### src/rtl/ddr_arb_pkg.sv
// Shared constants for the DDR address arbiter: command codes,
// FSM state encodings and the width helper.
package ddr_arb_pkg;

    localparam logic [2:0] CMD_WRITE = 3'b000;
    localparam logic [2:0] CMD_READ  = 3'b001;

    localparam logic [0:0] INIT_WAIT = 1'b0;
    localparam logic [0:0] RUN       = 1'b1;

    function automatic int clog2(input int v);
        int r;
        int t;
        r = 0;
        t = v - 1;
        while (t > 0) begin
            r++;
            t = t >> 1;
        end
        return r;
    endfunction

endpackage

### src/rtl/ddr_ring_ptr.sv
// Ring-buffer burst pointer with power-of-two wrap; the address
// output is the DDR column address of the current slot.
module ddr_ring_ptr
    import ddr_arb_pkg::*;
#(
    parameter int ADDR_WIDTH = 31,
    parameter int ADDR_INC   = 4,
    parameter int BUF_BASE   = 0,
    parameter int BUF_DEPTH  = 1024
) (
    input  logic                  sys_clk,
    input  logic                  reset,
    input  logic                  i_adv,
    output logic [ADDR_WIDTH-1:0] o_addr
);

    localparam int PW = clog2(BUF_DEPTH);

    logic [PW-1:0] r_ptr;

    // Pointer width equals log2(depth), so the increment wraps by itself.
    always_ff @(posedge sys_clk) begin
        if (reset) begin
            r_ptr <= '0;
        end else if (i_adv) begin
            r_ptr <= r_ptr + PW'(1);
        end
    end

    assign o_addr = ADDR_WIDTH'(BUF_BASE)
                  + ADDR_WIDTH'(r_ptr) * ADDR_WIDTH'(ADDR_INC);

endmodule

### src/rtl/ddr_addr_arb.sv
// Arbitrates write/read bursts onto the MIG app_af port and tracks
// how many written bursts are waiting in the DDR ring buffer.
module ddr_addr_arb
    import ddr_arb_pkg::*;
#(
    parameter int ADDR_WIDTH = 31,
    parameter int ADDR_INC   = 4,
    parameter int BUF_BASE   = 0,
    parameter int BUF_DEPTH  = 1024,
    parameter int PEND_WIDTH = 3
) (
    input  logic                      sys_clk,
    input  logic                      reset,
    input  logic                      phy_init_done,
    input  logic                      wr_addr_en,
    input  logic                      rd_addr_en,
    input  logic                      app_af_afull,
    output logic                      app_af_wren,
    output logic [2:0]                app_af_cmd,
    output logic [ADDR_WIDTH-1:0]     app_af_addr,
    output logic                      rd_en,
    output logic                      addr_confilct,
    output logic                      buf_full,
    output logic [clog2(BUF_DEPTH):0] fill_level,
    output logic                      ovf_err
);

    localparam int FW = clog2(BUF_DEPTH) + 1;
    localparam logic [FW-1:0]         FULL     = FW'(BUF_DEPTH);
    localparam logic [PEND_WIDTH-1:0] PEND_MAX = '1;

    logic [0:0]            r_state;
    logic [PEND_WIDTH-1:0] r_wr_pend;
    logic [PEND_WIDTH-1:0] r_rd_pend;
    logic [FW-1:0]         r_fill;
    logic                  r_prio_rd;
    logic                  r_ovf;

    logic                  w_run;
    logic                  w_wr_elig;
    logic                  w_rd_elig;
    logic                  w_wr_issue;
    logic                  w_rd_issue;
    logic                  w_wr_drop;
    logic                  w_rd_drop;
    logic [ADDR_WIDTH-1:0] w_wr_addr;
    logic [ADDR_WIDTH-1:0] w_rd_addr;

    function automatic logic [PEND_WIDTH-1:0] next_pend(
        input logic [PEND_WIDTH-1:0] pend,
        input logic                  req,
        input logic                  iss
    );
        if (req && !iss && pend != PEND_MAX) begin
            return pend + PEND_WIDTH'(1);
        end else if (iss && !req) begin
            return pend - PEND_WIDTH'(1);
        end
        return pend;
    endfunction

    assign w_run      = (r_state == RUN) && phy_init_done && !app_af_afull;
    assign w_wr_elig  = w_run && (r_wr_pend != '0) && (r_fill != FULL);
    assign w_rd_elig  = w_run && (r_rd_pend != '0) && (r_fill != '0);
    assign w_wr_issue = w_wr_elig && !(w_rd_elig && r_prio_rd);
    assign w_rd_issue = w_rd_elig && !w_wr_issue;
    assign w_wr_drop  = wr_addr_en && !w_wr_issue && (r_wr_pend == PEND_MAX);
    assign w_rd_drop  = rd_addr_en && !w_rd_issue && (r_rd_pend == PEND_MAX);

    always_ff @(posedge sys_clk) begin
        if (reset) begin
            r_state <= INIT_WAIT;
        end else begin
            case (r_state)
                INIT_WAIT: if (phy_init_done)  r_state <= RUN;
                RUN:       if (!phy_init_done) r_state <= INIT_WAIT;
                default:   r_state <= INIT_WAIT;
            endcase
        end
    end

    always_ff @(posedge sys_clk) begin
        if (reset) begin
            r_wr_pend   <= '0;
            r_rd_pend   <= '0;
            r_fill      <= '0;
            r_prio_rd   <= 1'b0;
            r_ovf       <= 1'b0;
            app_af_wren <= 1'b0;
            app_af_cmd  <= CMD_WRITE;
            app_af_addr <= ADDR_WIDTH'(BUF_BASE);
        end else begin
            r_wr_pend   <= next_pend(r_wr_pend, wr_addr_en, w_wr_issue);
            r_rd_pend   <= next_pend(r_rd_pend, rd_addr_en, w_rd_issue);
            r_ovf       <= r_ovf | w_wr_drop | w_rd_drop;
            app_af_wren <= w_wr_issue | w_rd_issue;
            if (w_wr_issue) begin
                app_af_cmd  <= CMD_WRITE;
                app_af_addr <= w_wr_addr;
                r_fill      <= r_fill + FW'(1);
                r_prio_rd   <= 1'b1;
            end else if (w_rd_issue) begin
                app_af_cmd  <= CMD_READ;
                app_af_addr <= w_rd_addr;
                r_fill      <= r_fill - FW'(1);
                r_prio_rd   <= 1'b0;
            end
        end
    end

    ddr_ring_ptr #(
        .ADDR_WIDTH (ADDR_WIDTH),
        .ADDR_INC   (ADDR_INC),
        .BUF_BASE   (BUF_BASE),
        .BUF_DEPTH  (BUF_DEPTH)
    ) u_wr_ptr (
        .sys_clk (sys_clk),
        .reset   (reset),
        .i_adv   (w_wr_issue),
        .o_addr  (w_wr_addr)
    );

    ddr_ring_ptr #(
        .ADDR_WIDTH (ADDR_WIDTH),
        .ADDR_INC   (ADDR_INC),
        .BUF_BASE   (BUF_BASE),
        .BUF_DEPTH  (BUF_DEPTH)
    ) u_rd_ptr (
        .sys_clk (sys_clk),
        .reset   (reset),
        .i_adv   (w_rd_issue),
        .o_addr  (w_rd_addr)
    );

    assign fill_level    = r_fill;
    assign rd_en         = (r_fill != '0);
    assign addr_confilct = (r_fill == '0);
    assign buf_full      = (r_fill == FULL);
    assign ovf_err       = r_ovf;

endmodule

### config.mk
export PLATFORM = ihp-sg13g2
export DESIGN_NAME = ddr_addr_arb
export DESIGN_NICKNAME = d
export VERILOG_FILES = /design/src/rtl/ddr_arb_pkg.sv /design/src/rtl/ddr_ring_ptr.sv /design/src/rtl/ddr_addr_arb.sv
export SDC_FILE = /design/constraint.sdc
export NUM_CORES = 1
export LEC_CHECK = 0
export ABC_AREA = 1
export BUFFER_PORTS_ARGS = -buffer_cell sg13g2_buf_2
export CAP_MARGIN = 20
export CELL_PAD_IN_SITES_DETAIL_PLACEMENT = 1
export CELL_PAD_IN_SITES_GLOBAL_PLACEMENT = 1
export CORE_UTILIZATION = 50
export DETAILED_ROUTE_END_ITERATION = 8
export GPL_TIMING_DRIVEN = 0
export PLACE_DENSITY_LB_ADDON = 0.1
export REMOVE_ABC_BUFFERS = 1
export SLEW_MARGIN = 20
export SYNTH_ARGS = -nofsm -noshare
export SYNTH_HDL_FRONTEND = slang
export SYNTH_HIERARCHICAL = 1
export SYNTH_SLANG_ARGS = --single-unit
### constraint.sdc
create_clock -name sys_clk -period 3.8 [get_ports sys_clk]
set_input_delay 0.38 -clock sys_clk [delete_from_list [all_inputs] [get_ports sys_clk]]
set_output_delay 0.38 -clock sys_clk [all_outputs]
set_load 0.05 [all_outputs]
* Word level (Yosys, flattened, before mapping) *
Index checks and enable logic that the tools add are counted.
Widths: inputs -> output; s select.

word-level totals
  register bits = 52
  input bits = 6
  output and inout port bits = 50
  logic and storage cells = 74

operators by class
  $add $sub $neg = 8
  equality and inequality tests = 6
  multiplexer cells = 17
  bitwise gates (word level) = 3
  reduce and logical (&&, ||, !) cells = 29

operators with widths
  kind                   number
  $mux 12                2
  $mux 11                2
  $add 10x1->10 const B  2
  $logic_and 1x1->1      17
  $mux 3                 4
  $add 11x1->11 const B  1
  $eq 11x11->1 const B   1
  $logic_not 11->1       1
  $ne 11x11->1 const B   1
  $reduce_bool 11->1     1
  $sub 11x1->11 const B  1
  $mux 1                 9
  $add 3x1->3 const B    2
  $eq 3x3->1 const B     2
  $logic_not 1->1        6
  $ne 3x3->1 const B     2
  $reduce_bool 3->1      2
  $sub 3x1->3 const B    2
  $or 1x1->1             3
  $reduce_bool 2->1      1
  $reduce_or 2->1        1

* Logic depth before layout (Yosys ltp) *
Gate-level depths: netlist of the first run.

  depth after elaboration = 14
  mapped depth = 20
  mapped depth without buffers = 20

* Modules after synthesis *
The synthesis of the first run kept the hierarchy.

by module, submodules not included
  module        instances  cells an instance  area each (um2)  sequential area each (um2)
  ddr_addr_arb  1          369                5256.3           2596.4
  ddr_ring_ptr  2          72                 992.5            489.9

* Least setup slack after synthesis of the first run *
OpenSTA, ideal clock, no wires.

  path type = reg-to-reg
  start point = register r_fill[0], in the netlist fill_level[0]
  end point = register u_wr_ptr.r_ptr[9]
  setup time = 0.119 ns
  arrival time = 2.347 ns
  data required time = 3.681 ns
  setup slack = 1.334 ns
  cell stages (with the launch flop) = 17
  buffers on the path = 2
  clock period less this slack = 2.466 ns
  cell sequence = dfrbpq_1 nor2_2 nand2_1 nor2b_1 nand3_1 nand3_1 nand2_2 inv_4 buf_1 buf_1 nand2_2 nor3_2 nand3_1 nor3_2 nand2_2 nand2b_2 nor2b_2

on the way
  longest elaborated chain between the ends = 5
  elaborated cells between the ends (all ways) = 7
  classes of those cells = eq/ne (1); reduce/logical (6)

ends and longest elaborated chain
  item                    RTL line             text
  start, declared         ddr_addr_arb.sv:35   logic [FW-1:0] r_fill;
  start signal, assigned  ddr_addr_arb.sv:100  r_fill <= r_fill + FW'(1);
  start signal, assigned  ddr_addr_arb.sv:105  r_fill <= r_fill - FW'(1);
  $reduce_bool 11->1      --
  via rd_en               ddr_addr_arb.sv:21   output logic rd_en,
  $logic_and 1x1->1       ddr_addr_arb.sv:64   assign w_rd_elig = w_run && (r_rd_pend != '0) && (r_fill != '0);
  $logic_and 1x1->1       ddr_addr_arb.sv:65   assign w_wr_issue = w_wr_elig && !(w_rd_elig && r_prio_rd);
  $logic_not 1->1         ddr_addr_arb.sv:65
  $logic_and 1x1->1       ddr_addr_arb.sv:65
  via w_wr_issue          ddr_addr_arb.sv:42   logic w_wr_issue;
  end signal, assigned    ddr_ring_ptr.sv:26   r_ptr <= r_ptr + PW'(1);
  end, declared           ddr_ring_ptr.sv:19   logic [PW-1:0] r_ptr;

The timed path passes the listed nets, and every way through them passes these cells.
A chain may end at the register's enable or synchronous reset.

* Final worst setup path of the first run *
  start point = register r_fill[8], in the netlist fill_level[8]
  end point = register u_rd_ptr.r_ptr[9]

on the way
  longest elaborated chain between the ends = 7
  elaborated cells between the ends (all ways) = 9
  classes of those cells = eq/ne (1); reduce/logical (8)

ends and longest elaborated chain
  item                  RTL line            text
  $reduce_bool 11->1    ddr_addr_arb.sv:64
  $logic_and 1x1->1     ddr_addr_arb.sv:64
  $logic_and 1x1->1     ddr_addr_arb.sv:65
  $logic_not 1->1       ddr_addr_arb.sv:65
  $logic_and 1x1->1     ddr_addr_arb.sv:65
  $logic_not 1->1       ddr_addr_arb.sv:66  assign w_rd_issue = w_rd_elig && !w_wr_issue;
  $logic_and 1x1->1 *   ddr_addr_arb.sv:66
  via w_rd_issue        ddr_addr_arb.sv:43  logic w_rd_issue;
  end signal, assigned  ddr_ring_ptr.sv:26
  end, declared         ddr_ring_ptr.sv:19

Mark *: on every way through the listed nets, which the timed path passes. The rest lies on a longest branch.

==> results.md, run 1 <==
* Outcome: complete, but fails checks
* Failing checks: fanout limit
* CP required at 4.02 ns
* Worst path arrival time at 3.13 ns
* # diodes at 0
* Utilization after layout at 62.26%
* Core area at 14060 um2
* Worst-Margin Slew at 0.2572 ns
* Post-cts repair resize count at 0
* Main combinational cell family by area after synthesis: simple AND/OR/NAND/NOR gates
* DR vias at 3421
* Vias per Instance at 5.083
* Row count at 31
* Residual DRC at 0
* Die area at 24130 um2
* Simple-gate share of the synthesized area at 24.96%
* Period minus WS final at 2.908 ns
* Count of cell types in the netlist at 29
* Avg Cell Area, Syn at 14.12 um2
* CTS tree: built
* CTS clock-pin slew for the worst setup and hold paths at 0.03 ns
* Post-Syn Area at 7241 um2
* Seq/Total Area, Yosys at 49.39%
* Sink Count at 73
* Largest net degree at the start of global routing at 17
* Metal4 routed wirelength at 194 um
* Gr ovfl total at 0
* 1st-pass router iterations at 4
* Final hold violation count at 0
* Yosys Warn Count at 5
* RSZ-0062 raised after global routing: no
* Placed insts at 649
* Tap cells at 0
* Metal4 Use GR at 0.03784%
* Multiplexer area fraction after synthesis at 0.2506%
* Max Root-Sink Buffers at 2
* Nets at 674
* CP startpoint kind: flip-flop
* Metal3 Use GR at 12.29%
* Max-fanout violation count at 1
* Post-DRT Antenna Nets at 0
* WP buf/inv at 5
* Most common cell after layout, fill and taps aside: o21ai_1
* XOR/XNOR Fraction of Synth Area at 1.604%
* GRT Max-Usage Layer: Metal2
* Final Instance Area at 8754 um2
* Slowest cell delay on critical path at 0.26 ns
* Finish-stage setup viols at 0
* Setup CP Type: reg -> reg
* Routed Metal3 length at 5741 um
* Final GP Congestion at 0.4518
* First-pass GRT wire length at 23580 um
* Share of layout cells above drive strength 1 at 14.12%
* Cell Count, Final, Fillers Out at 673
* Io pins at 56
* Setup total negative slack at 0 ns
* Initial antenna violation count at 0
* GRT Util Overall at 8.589%
* Worst Hold Margin at 0.2017 ns
* Cell Area, Placed at 8324 um2
* Max Freq at 343.9 MHz
* #FFs+latches synth at 73
* Fillers at 1029
* Compound-Gate Fraction of Synth Area at 14.26%
* Leakage at 295.8 nW
* Worst Hold Class: in -> reg
* P per Cell Area at 216.3 nW/um2
* Drt total wl at 14530 um
* Cell repeated most along the worst path: buf_1
* Crit share post-route at 76.53%
* Peak supply drop at 2.898 mV
* Worst-path cell chain: nor2_2 -> nand2_1 -> nor3_1 -> nor2_1 -> nand2_2 -> buf_1 -> buf_1 -> buf_1 -> inv_4 -> buf_1 -> nor2_1 -> nand2_2 -> nor3_2 -> nand3_1 -> nor3_2 -> nand2_2 -> nand2b_2 -> nor2b_2
* Avg WL per Cell at 21.59 um
* Port bufs at 53
* Vias in the first global route at 3625
* Metal2 Track Usage GR at 23.31%
* Final Skew at 0.003551 ns
* CP top delay family: simple AND/OR/NAND/NOR gates
* Syn Inst Count at 513
* Area Growth Syn to Fin at 20.90%
* Setup crit end kind: flip-flop
* Initial drt markers at 162
* Metal2 WL at 8593 um
* Die X at 155.3 um
* Most used cells in the layout excluding fill and tap cells: 88 x o21ai_1, 73 x dfrbpq_1, 73 x tiehi
* CP max FO at 8
* HPWL Detailed at 11270 um
* H-tree Lvls at 4
* Slowest-stage cell, CP: dfrbpq_1
* Number of hold buffers added after cts at 0
* Slew HR at 89.74%
* Skew-Pair Late Insertion Delay at 0.34 ns
* CTS Buf Count at 17
* Starting density of the core at 51.50%
* Max Transition Viols Final at 0
* Post-CTS Setup Bufs at 0
* Sequential Area at 3576 um2
* Area of the multi-input gates at 2974 um2
* Vert. Die Dim at 155.3 um
* Root Buffer: buf_4
* Number of max-cap violations at 0
flip-flops by register name, indices dropped and copies added (netlist names):
signal	count
r_prio_rd	1
app_af_cmd	1
u_rd_ptr/r_ptr	10
r_state	1
fill_level	11
u_wr_ptr/r_ptr	10
app_af_addr	31
ovf_err	1
r_rd_pend	3
app_af_wren	1
r_wr_pend	3
layer usage:
layer | up-vias | share of wire [%]
Metal2 | 1499 | 59
Metal3 | 40 | 40
Metal4 | 0 | 1.3
Metal5 | - | 0
Metal1 | 1882 | -
worst paths after layout:
kind,start,cells after the start,slack (ns),endpoint
min reg2reg,app_af_addr[18],2,0.29,app_af_addr[18]
max,fill_level[8],18,0.89,u_rd_ptr/r_ptr[9]
min,phy_init_done,2,0.20,r_state
max reg2reg,fill_level[8],18,0.89,u_rd_ptr/r_ptr[9]
layout make-up:
type	count	area share, %
tie cells	117	9.699
repair buffers	85	8.145
multi-input cells	336	33.97
clock inverters	7	0.4352
clock buffers	17	4.477
flip-flops and latches	73	40.85
inverters	38	2.425
where the power goes:
part           internal [W]  switching [W]
Sequential          0.00107      0.0000186
Combinational     0.0000721       0.000184
Clock              0.000323       0.000222
Total               0.00147       0.000424
cell usage after synthesis (all sizes together):
cell / n / area [um2]
nand2: 70 / 533.4
nor2b: 11 / 107.0
a22oi: 1 / 10.85
nor2: 75 / 577.0
xnor2: 7 / 101.6
nand4: 2 / 21.77
inv: 38 / 212.3
a221oi: 2 / 29.03
a21o: 1 / 12.70
dfrbpq: 73 / 3576
nor3: 24 / 246.8
nand2b: 15 / 147.0
nand3: 13 / 117.9
xor2: 1 / 14.52
and2: 2 / 18.14
mux2: 1 / 18.14
tielo: 3 / 21.77
nand3b: 2 / 25.40
or3: 1 / 12.70
tiehi: 3 / 21.77
a21oi: 20 / 181.4
buf: 60 / 435.5
o21ai: 88 / 798.3
per-stage QoR:
stage	setup slack, ns	power, W
after detailed placement	0.7617	0.001356
after global routing	0.5102	0.001966
after global placement	0.7292	0.001340
after CTS	0.8593	0.001903
after floorplan	0.9145	0.001283
final	0.8919	0.001894
worst reg2reg max path, delay by kind of cell, from the launching register on:
kind	cells	stage delay (ns)
AND/OR/NAND/NOR	13	1.69
buffers and inverters	5	0.82
flip-flops	1	0.26
kinds of logic after synthesis:
group / Yosys count
buf+inv: 98
other cells: 6
xor+xnor: 8
mux: 1
compound gates: 112
flops: 73
simple gates: 215
Power figures use the tool's default switching activity.
==> run 2: changes to the inputs <==
--- a/config.mk
+++ b/config.mk
@@ -10,7 +10,7 @@
 export CAP_MARGIN = 20
 export CELL_PAD_IN_SITES_DETAIL_PLACEMENT = 1
 export CELL_PAD_IN_SITES_GLOBAL_PLACEMENT = 1
-export CORE_UTILIZATION = 50
+export CORE_UTILIZATION = 46
 export DETAILED_ROUTE_END_ITERATION = 8
 export GPL_TIMING_DRIVEN = 0
 export PLACE_DENSITY_LB_ADDON = 0.1
==> constraint.sdc (replaced) <==
create_clock -name sys_clk -period 2.85 [get_ports sys_clk]
set_input_delay 0.285 -clock sys_clk [delete_from_list [all_inputs] [get_ports sys_clk]]
set_output_delay 0.285 -clock sys_clk [all_outputs]
set_load 0.05 [all_outputs]
==> run 2 against run 1 <==
  * The run still ends with fanout limit unresolved
  * Wire length increased by 3.7%
  * Clock skew grew 0.0011 ns
  * Register-to-register slack got worse by 0.62 ns
  * Non-clock buffer count rose by 1
  * Count of clock-buffer cells in the layout unchanged
  * Cell count up 0.15%
  * Sequential power is 34% higher
  * Critical path depth is 3 higher
  * Highest routed layer unchanged
==> results.md, run 2 (same netlist as run 1, synthesis figures left out) <==
* Outcome: complete, but fails checks
* Failing checks: fanout limit
* Drt total wl at 15060 um (+3.7%)
* Worst-Margin Slew at 0.2364 ns (-0.02085 ns)
* Hold Path Depth at 2 (unchanged)
* Max Freq at 388.3 MHz (+13%)
* RSZ-0062 raised after global routing: yes
* Number of hold buffers added after cts at 0 (unchanged)
* Max Root-Sink Buffers at 2 (unchanged)
* CTS clock-pin slew for the worst setup and hold paths at 0.03 ns (about the same)
* Die area at 25750 um2 (+6.7%)
* Share of layout cells above drive strength 1 at 14.54% (+0.42 points)
* Register with the most flip-flops: app_af_addr
* CP required at 3.06 ns (-0.96 ns)
* Vert. Die Dim at 160.5 um (+3.3%)
* Number of max-cap violations at 0 (unchanged)
* Vias per Instance at 5.113 (+0.58%)
* CTS tree: built
* Largest net degree at the start of global routing at 17 (unchanged)
* Die X at 160.5 um (+3.3%)
* 1st-pass router iterations at 4 (unchanged)
* Max reg flops at 31 (unchanged)
* CP startpoint kind: flip-flop
* Finish-stage setup viols at 0 (unchanged)
* Max-fanout violation count at 1 (unchanged)
* Io pins at 56 (unchanged)
* P per Cell Area at 288.2 nW/um2 (+33%)
* Peak supply drop at 3.721 mV (+28%)
* Post-DRT Antenna Nets at 0 (unchanged)
* Period minus WS final at 2.575 ns (-0.3329 ns)
* Power share of the combinational group at 14.0% (+0.5 points)
* Initial drt markers at 188 (+16%)
* Metal2 WL at 9131 um (+6.3%)
* Sink Count at 73 (unchanged)
* P_sw at 0.0005624 W (+33%)
* GRT Util Overall at 8.206% (-0.38 points)
* Worst r2r path cells at 21 (+3)
* CP max FO at 8 (unchanged)
* Utilization after layout at 58.09% (-4.2 points)
* First-pass GRT wire length at 24110 um (+2.2%)
* Initial antenna violation count at 0 (unchanged)
* Vias in the first global route at 3615 (-0.28%)
* Final GP Congestion at 0.4581 (+1.4%)
* Routed Metal3 length at 5582 um (-2.8%)
* H-tree Lvls at 4 (unchanged)
* Starting density of the core at 47.97% (-3.5 points)
* Crit share post-route at 90.36% (+14 points)
* Area Growth Syn to Fin at 21.10%
* Most common cell after layout, fill and taps aside: o21ai_1
* Clock share of power at 28.3% (-0.5 points)
* HPWL Detailed at 11640 um (+3.3%)
* Post-place setup slack at 0.08934 ns (-0.6724 ns)
* Fillers at 1080 (+5.0%)
* Nets at 675 (+0.15%)
* Gr ovfl total at 0 (unchanged)
* Total power at 0.002528 W (+33%)
* Residual DRC at 0 (unchanged)
* Worst Hold Class: in -> reg
* Metal4 routed wirelength at 348 um (+79%)
* Slew HR at 90.57% (+0.83 points)
* Tap cells at 0 (unchanged)
* Setup crit end kind: flip-flop
* Core area at 15100 um2 (+7.4%)
* Setup CP Type: reg -> reg
* CTS Buf Count at 17 (unchanged)
* Leakage at 362.6 nW (+23%)
* Int Pwr at 0.001965 W (+34%)
* # diodes at 0 (unchanged)
* Worst path arrival time at 2.79 ns (-0.34 ns)
* Area of the multi-input gates at 2977 um2 (+0.12%)
* Max Transition Viols Final at 0 (unchanged)
* Most used cells in the layout excluding fill and tap cells: 88 x o21ai_1, 73 x dfrbpq_1, 73 x tiehi
* DR vias at 3446 (+0.73%)
* Avg WL per Cell at 22.35 um (+3.5%)
* Final Skew at 0.004693 ns (+0.001142 ns)
* Sw frac at 22.25% (-0.15 points)
* Skew-Pair Late Insertion Delay at 0.33 ns (about the same)
* Post-route setup slack at 0.2748 ns (-0.6171 ns)
* Row count at 32 (+3.2%)
* Port bufs at 53 (unchanged)
* Seq pwr share at 57.7% (about the same)
* Final hold violation count at 0 (unchanged)
* Sequential Area at 3576 um2 (unchanged)
* Root Buffer: buf_4
## run 2: cell count changes in the layout (fill, tap and decap cells not counted), sizes merged
| cell | change |
|---|---|
| buf | +1 |
## run 2: critical path, stage by stage (launching register included)
cell      delay, ns
dfrbpq_1       0.24
nor2_2         0.12
nor2b_1        0.12
nand3_1        0.16
nand3_1        0.12
nand2_2        0.09
buf_1          0.16
buf_2          0.17
inv_4          0.04
buf_1          0.12
buf_2          0.16
nor2_2         0.07
nor2_2         0.06
nand4_1        0.12
nand2_1        0.10
nand2_2        0.07
o21ai_1        0.16
nand3b_1       0.13
nand2_1        0.07
nor2_1         0.05
nor2_2         0.06
a21oi_1        0.06
## run 2: power groups by stage
stage,registers (W),clock network [W],logic (W)
after detailed placement,0.00147,0,0.000342
after CTS,0.00146,0.000733,0.000345
after global placement,0.00147,0,0.000317
after floorplan,0.00151,0,0.000203
final,0.00146,0.000716,0.000354
after global routing,0.00146,0.000779,0.000390
## run 2: final cells by class
type / instances / share of cell area [%]
Sequential cell: 73 / 40.78
Tie cell: 117 / 9.683
Inverter: 38 / 2.421
Clock buffer: 17 / 4.469
Timing Repair Buffer: 86 / 8.256
Multi-Input combinational cell: 336 / 33.95
Clock inverter: 7 / 0.4345
## run 2: through the flow
stage,hold slack (ns),instances,TNS (ns),instance area [um2]
3_5_place_dp,0.2828,648,0,8317
5_1_grt,0.08495,674,-0.03051,8769
2_1_floorplan,0.2722,564,-0.03554,7611
6_report,0.1101,674,0,8769
3_3_place_gp,0.2771,617,-1.343,8092
4_1_cts,0.1055,672,0,8747
## run 2: what timing repair did
| action | CTS | global route |
|---|---|---|
| endpoints found under the setup margin | 0 | 7 |
| gates resized for setup | 0 | 3 |
| setup buffers | 0 | 2 |
## run 2: worst paths after layout
path / slack (ns) / start / to
max: 0.27 / fill_level[6] / fill_level[9]
min reg2reg: 0.29 / app_af_addr[16] / app_af_addr[16]
max reg2reg: 0.27 / fill_level[6] / fill_level[9]
min: 0.11 / phy_init_done / r_state
## run 2: metal layers
metal | vias up | part of all wire [%] | global-route usage (%)
Metal4 | 0 | 2.3 | 0.1406
Metal2 | 1503 | 61 | 23.05
Metal1 | 1888 | - | -
Metal5 | - | 0 | 0
Metal3 | 55 | 37 | 11.09
==> run 3: changes to the inputs <==
--- a/config.mk
+++ b/config.mk
@@ -10,6 +10,7 @@
 export CAP_MARGIN = 20
 export CELL_PAD_IN_SITES_DETAIL_PLACEMENT = 1
 export CELL_PAD_IN_SITES_GLOBAL_PLACEMENT = 1
+export CORE_ASPECT_RATIO = 0.5
 export CORE_UTILIZATION = 46
 export DETAILED_ROUTE_END_ITERATION = 8
 export GPL_TIMING_DRIVEN = 0
==> run 3 against run 2 <==
  * The run still ends with fanout limit unresolved
  * Non-clock buffer count shrank 1
  * Register-to-register slack better by 0.02 ns
  * Wire length fell by 5.4%
  * Count of clock-buffer cells in the layout is the same
  * Combinational power fell by 5%
  * Via count down 1.3%
  * Maximum frequency rose by 0.71%
  * Cell count shrank 0.15%
  * Critical endpoint is now fill_level[10]
  * Largest cell class unchanged
==> results.md, run 3 (same netlist as run 1, synthesis figures left out) <==
* HPWL Detailed at 10740 um (-7.8%)
* Io pins at 56 (unchanged)
* Final GP Congestion at 0.4633 (+1.1%)
* Setup crit end kind: flip-flop
* Die area at 26280 um2 (+2.1%)
* Vias in the first global route at 3595 (-0.55%)
* GRT Util Overall at 7.775% (-0.43 points)
* Vert. Die Dim at 123.7 um (-23%)
* Final hold violation count at 0 (unchanged)
* Skew-Pair Late Insertion Delay at 0.30 ns (-0.03 ns)
* Utilization after layout at 59.21% (+1.1 points)
* Slowest cell delay on critical path at 0.24 ns (about the same)
* Starting density of the core at 47.02% (-0.94 points)
* Setup total negative slack at 0 ns (unchanged)
* CP max FO at 8 (unchanged)
* Root Buffer: buf_8
* Register with the most flip-flops: app_af_addr
* # diodes at 0 (unchanged)
* Avg WL per Cell at 21.17 um (-5.3%)
* Outcome: complete, but fails checks
* CP startpoint kind: flip-flop
* Worst Setup SP: fill_level[6]
* Drt total wl at 14250 um (-5.4%)
* Sink Count at 73 (unchanged)
* Post-place setup slack at 0.1268 ns (+0.03748 ns)
* DR vias at 3402 (-1.3%)
* Worst-Margin Slew at 0.2220 ns (-0.01441 ns)
* Post-DRT Antenna Nets at 0 (unchanged)
* Largest net degree at the start of global routing at 17 (unchanged)
* Most common cell after layout, fill and taps aside: o21ai_1
* Post-CTS Setup Bufs at 0 (unchanged)
* R2R Path End: fill_level[10]
* CTS tree: built
* Share of layout cells above drive strength 1 at 14.41% (-0.13 points)
* Worst Hold Margin at 0.1569 ns (+0.04687 ns)
* Area Growth Syn to Fin at 25.91%
* Worst-path cell chain: nor2_2 -> nor2b_1 -> nand3_1 -> nand3_1 -> nand2_2 -> buf_1 -> inv_4 -> buf_1 -> buf_1 -> buf_2 -> nand2_1 -> nand4_1 -> nand2_1 -> nand2_2 -> nand2_2 -> nand3_1 -> nand2_1 -> nand2_1 -> nand3_1 -> nand2_1 -> nand2_1 -> nor2b_1
* Crit share post-route at 89.72% (-0.64 points)
* Post-cts repair resize count at 0 (unchanged)
* Seq pwr share at 48.6% (-9.1 points)
* Initial antenna violation count at 0 (unchanged)
* RSZ-0062 raised after global routing: no
* Max reg flops at 31 (unchanged)
* Sw frac at 20.75% (-1.5 points)
* Final Skew at 0.007083 ns (+0.002390 ns)
* End of the critical path: fill_level[10]
* H-tree Lvls at 4 (unchanged)
* P per Cell Area at 329.2 nW/um2 (+14%)
* Most used cells in the layout excluding fill and tap cells: 88 x o21ai_1, 73 x dfrbpq_1, 73 x tiehi
* Worst path arrival time at 2.73 ns (-0.06 ns)
* Power share of the combinational group at 11.2% (-2.8 points)
* Placed insts at 649 (+0.15%)
* 1st-pass router iterations at 4 (unchanged)
* Cell Count, Final, Fillers Out at 673 (-0.15%)
* Number of hold buffers added after cts at 0 (unchanged)
* Die X at 212.4 um (+32%)
* Initial drt markers at 145 (-23%)
* CTS clock-pin slew for the worst setup and hold paths at 0.03 ns (about the same)
* Setup CP Type: reg -> reg
* Port bufs at 53 (unchanged)
* Int Pwr at 0.002378 W (+21%)
* Post-route setup slack at 0.2931 ns (+0.01825 ns)
* Worst r2r path cells at 22 (+4.8%)
* Slowest-stage cell, CP: dfrbpq_1
* Period minus WS final at 2.557 ns (-0.01825 ns)
* Number of max-cap violations at 0 (unchanged)
* Finish-stage setup viols at 0 (unchanged)
* First-pass GRT wire length at 23370 um (-3.0%)
* Max Freq at 391.1 MHz (+0.71%)
* Residual DRC at 0 (unchanged)
* Min-delay src: phy_init_done
* Max-fanout violation count at 1 (unchanged)
* Vias per Instance at 5.055 (-1.1%)
* Nets at 674 (-0.15%)
* R2r setup slk at 0.29 ns (+0.02 ns)
* Slew HR at 91.15% (+0.57 points)
* Leakage at 369.5 nW (+1.9%)
* P_sw at 0.0006229 W (+11%)
* Peak supply drop at 5.451 mV (+47%)
* Row count at 23 (-28%)
* CTS Buf Count at 17 (unchanged)
* Max Root-Sink Buffers at 2 (unchanged)
* Worst Hold Class: in -> reg
* Clock share of power at 40.2% (+12 points)
* Cell repeated most along the worst path: nand2_1
* CP required at 3.03 ns (-0.03 ns)
* Gr ovfl total at 0 (unchanged)
* Failing checks: fanout limit
* Max Transition Viols Final at 0 (unchanged)
* Tap cells at 0 (unchanged)
* Reg2reg start: fill_level[6]
* Core area at 15400 um2 (+2.0%)
## run 3: cell count changes in the layout (fill, tap and decap cells not counted), sizes merged
cell,previous run,this run
buf,103,102
## run 3: area by class of cell
type | count | area [um2]
clock inverters | 7 | 38.10
fillers | 1089 | 6281
tie cells | 117 | 849.1
clock buffers | 17 | 749.3
multi-input cells | 336 | 2977
flip-flops and latches | 73 | 3576
repair buffers | 85 | 714.9
inverters | 38 | 212.3
## run 3: worst min-delay path by stage
| stage | end | cells after the start |
|---|---|---|
| 2_1_floorplan | r_prio_rd | 2 |
| 3_3_place_gp | app_af_addr[12] | 2 |
| 3_5_place_dp | app_af_addr[13] | 2 |
| 4_1_cts | r_state | 2 |
| 5_1_grt | r_state | 2 |
| 6_report | r_state | 2 |
## run 3: routing by layer
layer   vias to the layer above  global-route usage (%)  wire (um)
Metal1                     1890                       -          -
Metal2                     1482                   20.08       8124
Metal3                       30                   11.89       6003
Metal4                        0                 0.03378        120
Metal5                        -                       0          0
## run 3: power groups by stage
stage,Combinational (W),Clock [W],Sequential [W]
detailed placement,0.000335,0,0.00147
CTS,0.000336,0.00122,0.00146
global route,0.000373,0.00128,0.00146
finish,0.000335,0.00121,0.00146
floorplan,0.000203,0,0.00151
global placement,0.000322,0,0.00147
## run 3: per-stage QoR
step	total power, W	instance area (um2)
4_1_cts	0.003020	9112
3_3_place_gp	0.001792	8092
3_5_place_dp	0.001806	8324
2_1_floorplan	0.001711	7611
5_1_grt	0.003115	9117
6_report	0.003002	9117
## run 3: critical path: cells and delay by family, from the launching register on
family	cells	cell delay, ns
buf+inv	5	0.76
flops	1	0.24
simple gates	17	1.44
